==> config.mk <==
export PLATFORM = asap7
export DESIGN_NAME = uart_mmio_ctrl
export DESIGN_NICKNAME = d
export VERILOG_FILES = /design/src/rtl/uart_mmio_ctrl.sv
export SDC_FILE = /design/constraint.sdc
export NUM_CORES = 1
export LEC_CHECK = 0
export ABC_AREA = 1
export BUFFER_PORTS_ARGS = -buffer_cell BUFx2_ASAP7_75t_R
export CORE_MARGIN = 1.2
export CORE_UTILIZATION = 50
export CORNER = WC
export CTS_BUF_LIST = BUFx4_ASAP7_75t_R
export DETAILED_ROUTE_END_ITERATION = 8
export GPL_TIMING_DRIVEN = 0
export PLACE_DENSITY_LB_ADDON = 0.1
export RECOVER_POWER = 25
export SYNTH_ARGS = -nofsm -noshare
export SYNTH_HDL_FRONTEND = slang
export SYNTH_SLANG_ARGS = --single-unit
==> constraint.sdc <==
# times in ps, capacitances in fF
create_clock -name clk -period 1120 [get_ports clk]
set_clock_uncertainty 10 [all_clocks]
set_input_delay 112 -clock clk [delete_from_list [all_inputs] [get_ports clk]]
set_output_delay 112 -clock clk [all_outputs]
set_load 1 [all_outputs]
==> src/rtl/uart_mmio_ctrl.sv <==
// UART controller on the core data bus.
// TX FIFO + 8N1 shifter, RX holding register, CTRL/STATUS words.
module uart_mmio_ctrl #(
  parameter int BAUD_DIV = 434,
  parameter int TX_DEPTH = 4
) (
  input  logic        clk,
  input  logic        reset,
  input  logic        we,
  input  logic        re,
  input  logic [3:0]  addr,
  input  logic [31:0] wdata,
  output logic [31:0] rdata,
  input  logic        uart_rx,
  output logic        uart_tx
);

  localparam int AW = $clog2(TX_DEPTH);
  localparam int CW = $clog2(BAUD_DIV);
  localparam logic [CW-1:0] FULL_LIM = CW'(BAUD_DIV - 1);
  localparam logic [CW-1:0] HALF_LIM = CW'(BAUD_DIV / 2 - 1);

  typedef enum logic [1:0] {IDLE, START, DATA, STOP} st_t;

  logic [7:0]    mem [TX_DEPTH];
  logic [AW-1:0] wptr, rptr;
  logic [AW:0]   count;
  logic          tx_full, tx_empty, push, tx_pop;
  logic [1:0]    ctrl;
  logic          tx_en, rx_en;

  st_t           tx_st, tx_nx;
  logic [CW-1:0] tx_cnt;
  logic [2:0]    tx_bit;
  logic [7:0]    tx_sh;
  logic          tx_tick, tx_busy;

  st_t           rx_st, rx_nx;
  logic [CW-1:0] rx_cnt, rx_lim;
  logic [2:0]    rx_bit;
  logic [7:0]    rx_sh;
  logic          rx_s1, rx_s2, rx_s3;
  logic          rx_tick, rx_fall, rx_deliver;
  logic [7:0]    rx_byte;
  logic          rx_valid, rx_overrun, rd_rx;

  logic unused_bits;
  assign unused_bits = ^{wdata[31:8], addr[1:0]};

  assign tx_en    = ctrl[0];
  assign rx_en    = ctrl[1];
  assign tx_full  = count == (AW+1)'(TX_DEPTH);
  assign tx_empty = count == '0;
  assign push     = we && addr[3:2] == 2'd0 && !tx_full;
  assign rd_rx    = re && addr[3:2] == 2'd1;
  assign tx_tick  = tx_cnt == FULL_LIM;
  assign tx_busy  = tx_st != IDLE;
  assign rx_fall  = rx_s3 && !rx_s2;
  assign rx_lim   = (rx_st == START) ? HALF_LIM : FULL_LIM;
  assign rx_tick  = rx_cnt == rx_lim;

  // FIFO storage needs no reset; occupancy lives in the pointers
  always_ff @(posedge clk) begin
    if (push) mem[wptr] <= wdata[7:0];
  end

  // FIFO pointers and occupancy
  always_ff @(posedge clk or posedge reset) begin
    if (reset) begin
      wptr  <= '0;
      rptr  <= '0;
      count <= '0;
    end else begin
      if (push) wptr <= wptr + 1'b1;
      if (tx_pop) rptr <= rptr + 1'b1;
      count <= count + (AW+1)'(push) - (AW+1)'(tx_pop);
    end
  end

  // CTRL register
  always_ff @(posedge clk or posedge reset) begin
    if (reset) ctrl <= 2'b11;
    else if (we && addr[3:2] == 2'd3) ctrl <= wdata[1:0];
  end

  // TX state register
  always_ff @(posedge clk or posedge reset) begin
    if (reset) tx_st <= IDLE;
    else tx_st <= tx_nx;
  end

  // TX next state; tx_en only gates starting a new frame
  always_comb begin
    tx_nx  = tx_st;
    tx_pop = 1'b0;
    unique case (tx_st)
      IDLE: if (tx_en && !tx_empty) begin
        tx_pop = 1'b1;
        tx_nx  = START;
      end
      START: if (tx_tick) tx_nx = DATA;
      DATA: if (tx_tick && tx_bit == 3'd7) tx_nx = STOP;
      STOP: if (tx_tick) tx_nx = IDLE;
      default: tx_nx = IDLE;
    endcase
  end

  // TX bit timer and shifter
  always_ff @(posedge clk or posedge reset) begin
    if (reset) begin
      tx_cnt <= '0;
      tx_bit <= '0;
      tx_sh  <= '0;
    end else begin
      if (tx_st == IDLE || tx_tick) tx_cnt <= '0;
      else tx_cnt <= tx_cnt + 1'b1;
      if (tx_pop) tx_sh <= mem[rptr];
      if (tx_st == START && tx_tick) tx_bit <= '0;
      if (tx_st == DATA && tx_tick) begin
        tx_bit <= tx_bit + 1'b1;
        tx_sh  <= tx_sh >> 1;
      end
    end
  end

  // Line level decoded from registered state, so reset forces idle at once
  always_comb begin
    uart_tx = 1'b1;
    unique case (tx_st)
      START: uart_tx = 1'b0;
      DATA: uart_tx = tx_sh[0];
      default: uart_tx = 1'b1;
    endcase
  end

  // RX synchronizer plus one delay stage for edge detection
  always_ff @(posedge clk or posedge reset) begin
    if (reset) begin
      rx_s1 <= 1'b1;
      rx_s2 <= 1'b1;
      rx_s3 <= 1'b1;
    end else begin
      rx_s1 <= uart_rx;
      rx_s2 <= rx_s1;
      rx_s3 <= rx_s2;
    end
  end

  // RX state register
  always_ff @(posedge clk or posedge reset) begin
    if (reset) rx_st <= IDLE;
    else rx_st <= rx_nx;
  end

  // RX next state; dropping rx_en abandons any frame in flight
  always_comb begin
    rx_nx      = rx_st;
    rx_deliver = 1'b0;
    if (!rx_en) begin
      rx_nx = IDLE;
    end else begin
      unique case (rx_st)
        IDLE: if (rx_fall) rx_nx = START;
        START: if (rx_tick) rx_nx = rx_s2 ? IDLE : DATA;
        DATA: if (rx_tick && rx_bit == 3'd7) rx_nx = STOP;
        STOP: if (rx_tick) begin
          rx_nx      = IDLE;
          rx_deliver = rx_s2;
        end
        default: rx_nx = IDLE;
      endcase
    end
  end

  // RX sample timer and shifter, LSB arrives first
  always_ff @(posedge clk or posedge reset) begin
    if (reset) begin
      rx_cnt <= '0;
      rx_bit <= '0;
      rx_sh  <= '0;
    end else begin
      if (rx_st == IDLE || rx_tick) rx_cnt <= '0;
      else rx_cnt <= rx_cnt + 1'b1;
      if (rx_st == START && rx_tick) rx_bit <= '0;
      if (rx_st == DATA && rx_tick) begin
        rx_bit <= rx_bit + 1'b1;
        rx_sh  <= {rx_s2, rx_sh[7:1]};
      end
    end
  end

  // Holding register; a read in the delivery cycle makes room
  always_ff @(posedge clk or posedge reset) begin
    if (reset) begin
      rx_byte    <= '0;
      rx_valid   <= 1'b0;
      rx_overrun <= 1'b0;
    end else begin
      if (we && addr[3:2] == 2'd2 && wdata[4]) rx_overrun <= 1'b0;
      if (rx_deliver && (!rx_valid || rd_rx)) begin
        rx_byte  <= rx_sh;
        rx_valid <= 1'b1;
      end else begin
        if (rd_rx) rx_valid <= 1'b0;
        if (rx_deliver) rx_overrun <= 1'b1;
      end
    end
  end

  // Combinational read mux
  always_comb begin
    rdata = '0;
    unique case (addr[3:2])
      2'd1: rdata = {24'b0, rx_byte};
      2'd2: rdata = {27'b0, rx_overrun, rx_valid,
                     tx_busy, tx_full, tx_empty};
      2'd3: rdata = {30'b0, ctrl};
      default: rdata = '0;
    endcase
  end

endmodule

* Yosys cells after proc, flatten, opt, wreduce, memory -nomap -nowiden
Memories as Yosys holds them, arrays and structs flattened.
Index checks and enable logic that the tools add are counted.
** Word-level totals
- Register bits after elaboration :: 66
- RAM bits :: 32
- Input bits :: 41
- Output and inout port bits :: 33
- Logic and storage cells :: 117
- Memories :: 1
** Operators by class
- $add $sub $neg :: 8
- Eq/ne operators :: 22
- Mux-type cells :: 35
- Reduce and logical (&&, ||, !) cells :: 33
** Memory list
- mem :: words 4, bits a word 8, rd ports 1, clocked after Yosys merged registers in 0, write ports 1, line 25 : logic [7:0] mem [TX_DEPTH];
** Operator list (count)
- $mux W9 :: 3
- $pmux W8 S3 :: 1
- $mux W2 :: 10
- $add A9 B1 Y9 const B :: 2
- $mux W8 :: 2
- $pmux W2 S4 :: 2
- $logic_and A1 B1 Y1 :: 15
- $eq A2 B2 Y1 const B :: 6
- $mux W1 :: 12
- $mux W3 :: 4
- $ne A3 B3 Y1 const B :: 4
- $reduce_bool A2 Y1 :: 5
- $eq A3 B3 Y1 const B :: 3
- $eq A9 B9 Y1 :: 1
- $eq A9 B9 Y1 const B :: 1
- $ne A2 B2 Y1 const B :: 4
- $reduce_and A4 Y1 :: 2
- $add A3 B1 Y3 const B :: 2
- $eq A2 B1 Y1 const B :: 3
- $logic_not A2 Y1 :: 3
- $add A2 B1 Y2 const B :: 2
- $logic_not A1 Y1 :: 4
- $add A3 B1 Y3 :: 1
- $logic_not A3 Y1 :: 1
- other kinds (3) :: 5

* Depth between registers and ports, before layout
- Depth after elaboration :: 8
- Gate-level depth with buffers :: 9
- Gate-level depth less buffers :: 8

* Least setup slack after synthesis
OpenSTA, ideal clock, no wires.
- Path kind :: register -> register
- Start point :: reg count[1]
- End point :: reg count[1]
- Library setup time :: 36.6 ps
- Data arrival time :: 447.7 ps
- Data required time :: 1073.4 ps
- Slack :: 625.7 ps
- Cell stages (with the launch flop) :: 9
- Buffers on the path :: 0
- Period minus slack after synthesis :: 494.3 ps
- Path through :: DFFASRHQNx1 AND2x4 AO21x1 NOR2x1 INVx3 XOR2x2 NOR2x1 FAx1 INVx1
** On the way
- Longest elaborated chain between the ends :: 6
** Ends and longest elaborated chain
- from (decl) :: line 27 : logic [AW:0] count;
- from (signal assigned) :: line 76 : count <= count + (AW+1)'(push) - (AW+1)'(tx_pop);
- branches (longest 5 deep; another with $add A3 B1 Y3)
- $sub A3 B1 Y3 (*) :: line 76
Every way passes the cells marked *.
A chain may end at the register's enable or synchronous reset.

* Final worst setup path
- Start point :: reg count[1]
- End point :: reg count[2]
The elaborated chain is that of the path after synthesis.

==> results_dict.tcl <==
set metrics [dict create \
    outcome "finished with violations" \
    violations "max-slew violations" \
    maxCapViolations 0 \
    htree_levels 3 \
    slew_headroom_pct -10.19 \
    critPathKind "reg2reg" \
    drc 0 \
    num_vias 4516 \
    design_area_um2 83.02 \
    max_slew.worst_pin.slew_ps 352.6 \
    dr.pass1.iters 3 \
    mostFrequentLayoutCell "AO21x1" \
    synthTopCellsByArea "DFFASRHQNx1, DFFHQNx1, AO21x1" \
    cts_hold_buf 1 \
    pwr-share-seq_pct 43.1 \
    synth_top_area_share_pct 34.27 \
    rsz0062_at_grt "no" \
    max_freq_mhz 1871 \
    grt_pass1_vias 4282 \
    synth_top_cell_by_area "DFFASRHQNx1" \
    die_height_um 14.48 \
    overflow 0 \
    placed_area_um2 81.72 \
    n_fill_cell 814 \
    syn_area_per_cell_um2 0.1399 \
    dieArea_um2 209.8 \
    final_cell_mix "AO21x1, DFFASRHQNx1, TIEHIx1" \
    via_per_inst 6.103 \
    crit_chain "AND2x4 > AO21x1 > NOR2x1 > INVx3 > XOR2x2 > NOR2x1 > FAx1 > XOR2x2" \
    async_flop_share_pct 67.35 \
    p_per_area_nw_per_um2 3645 \
    syn_inst 522 \
    wl_per_cell_um 1.589 \
    seqCellArea_um2 34.35 \
    cts_resized 0 \
    min_path_type "in2reg" \
    die_x_um 14.48 \
    swShare_pct 35.87 \
    cts_buffers 9 \
    synthToLayoutAreaGrowth_pct 13.70 \
    synth_ff_type "DFFASRHQNx1" \
    design.core.area_um2 143.1 \
    detail-route-antenna-nets 0 \
    postCtsSetupRepairBufs 0 \
    clk_pin_slew_worst_paths_ps 42 \
    antenna_cells 0 \
    portBuffers 23 \
    netlist_area_um2 73.02 \
    irDropWorstVdd_mv 0.9686 \
    rows 44 \
    gp_congestion 0.5220 \
    drt-total-wl_mm 1.176 \
    synth_cell_type_count 38 \
    setup_viol 0 \
    clkLatencyLatePin_ps 96 \
    finalHoldViolCount 0 \
    leakage_nw 858.8 \
    crit_arrival_ps 590 \
    intPower_mw 0.1932 \
    cts_tree "done" \
    slowest_stage "DFFASRHQNx1" \
    power_switching_mw 0.1085 \
    track_usage_pct 7.211 \
    first_iter_violations 71 \
    multi_input_area_um2 31.20 \
    yosysSeqAreaShare_pct 47.04 \
    p_comb_share_pct 43.0 \
    ys_seq_elements 98 \
    cp_max_fo 9 \
    cpPeakStageDelay_ps 124 \
    synth_warnings 1 \
    final_nets 689 \
    timing.final.crit_share_pct 47.71 \
    dp_hpwl_um 882.5 \
    clkPwrFrac_pct 13.9 \
    cp_top_family "flip-flops" \
    critPathRequiredTime_ps 1176 \
    grt_pass1_wl_mm 1.975 \
    clock-sinks 98 \
    initial_core_util_pct 51.04 \
    setup_tns_ps 0 \
    critPathLaunchType "register" \
    ios 74 \
    critPathCaptureType "register" \
    slew_viol_final 28 \
    layout_min_cycle_time_ps 534.4 \
    grt_max_degree 28 \
    cts_buffer_depth 2 \
    cp_num_buf_inv 1 \
    clockRootBuffer "BUFx4" \
    layout-drive-gt1-share_pct 20.55 \
]
layer usage:
metal  vias up  track usage [%]  share of wire (%)  wire length, um
M7           -                0                  0                0
M6           0                0                  0                0
M5           0            2.883                3.9               46
M4          50            1.954                6.1               72
M3         187            14.80                 51              598
M2        2459            15.58                 39              458
M1        1820                -                  -                -
logic make-up (layout without fill, tap and decap cells):
group | Yosys count | after routing | synth area share [%]
simple gates | 156 | 156 | 19.55
compound gates | 146 | 146 | 20.27
buf+inv | 107 | 149 | 10.10
flops | 98 | 98 | 47.04
xor+xnor | 12 | 12 | 2.636
other cells | 2 | 90 | 0.1198
fa+ha+maj | 1 | 1 | 0.2796
registers in the layout (all words and copies together), names as in the netlist, 3 cells and up:
register / cells
rx_sh: 8
tx_cnt: 9
tx_sh: 8
count: 3
mem: 32
tx_bit: 3
rx_bit: 3
rx_byte: 8
rx_cnt: 9
power groups by stage:
stage                     clock (mW)  combinational, mW  sequential (mW)
after global placement             0              0.128            0.133
after CTS                     0.0427              0.131            0.131
after detailed placement           0              0.131            0.133
after floorplan                    0              0.117            0.131
final                         0.0421              0.130            0.130
after global routing          0.0451              0.138            0.132
cells in the mapped netlist, drive strengths merged (3+ instances only):
cell       count
AO21          84
DFFASRHQN     66
INV           65
NOR2          60
NAND2         43
BUF           42
DFFHQN        32
AND3          25
OAI21         22
AOI21         21
AND2          11
XOR2          10
OR3            7
OA21           6
AO22           5
NAND3          5
OAI22          3
OR2            3
final timing paths:
path                               startpoint                    to  slack [ps]  cells past startpoint
setup / recovery           count[1]$_DFF_PP0_    count[2]$_DFF_PP0_         586                      8
hold / removal                        uart_rx       rx_s1$_DFF_PP1_          26                      2
setup reg to reg           count[1]$_DFF_PP0_    count[2]$_DFF_PP0_         586                      8
hold reg to reg               rx_s1$_DFF_PP1_       rx_s2$_DFF_PP1_          57                      1
max in group asynchronous               reset       rx_s1$_DFF_PP1_         712                      4
min in group asynchronous               reset  rx_overrun$_DFF_PP0_          92                      2
final cells by class:
class	count	area share [%]
tie	90	4.742
multi-input combinational	315	37.58
inverter	65	3.653
sequential	98	41.38
buffer	42	5.234
clock buffer	12	1.475
timing repair buffer	26	2.511
tap	88	3.091
clock inverter	4	0.3337
stage by stage:
step	std cells	power (mW)	util, %	hold slack, ps	worst slack [ps]
finish	740	0.3026	58.03	25.95	585.6
global route	740	0.3150	58.03	18.42	569.5
CTS	740	0.3041	58.22	23.48	586.3
detailed placement	723	0.2634	57.12	58.71	589.5
global placement	721	0.2612	56.70	57.70	437.4
floorplan	610	0.2474	-	57.23	582.9
No activity file was read; power rests on OpenSTA's default activity.
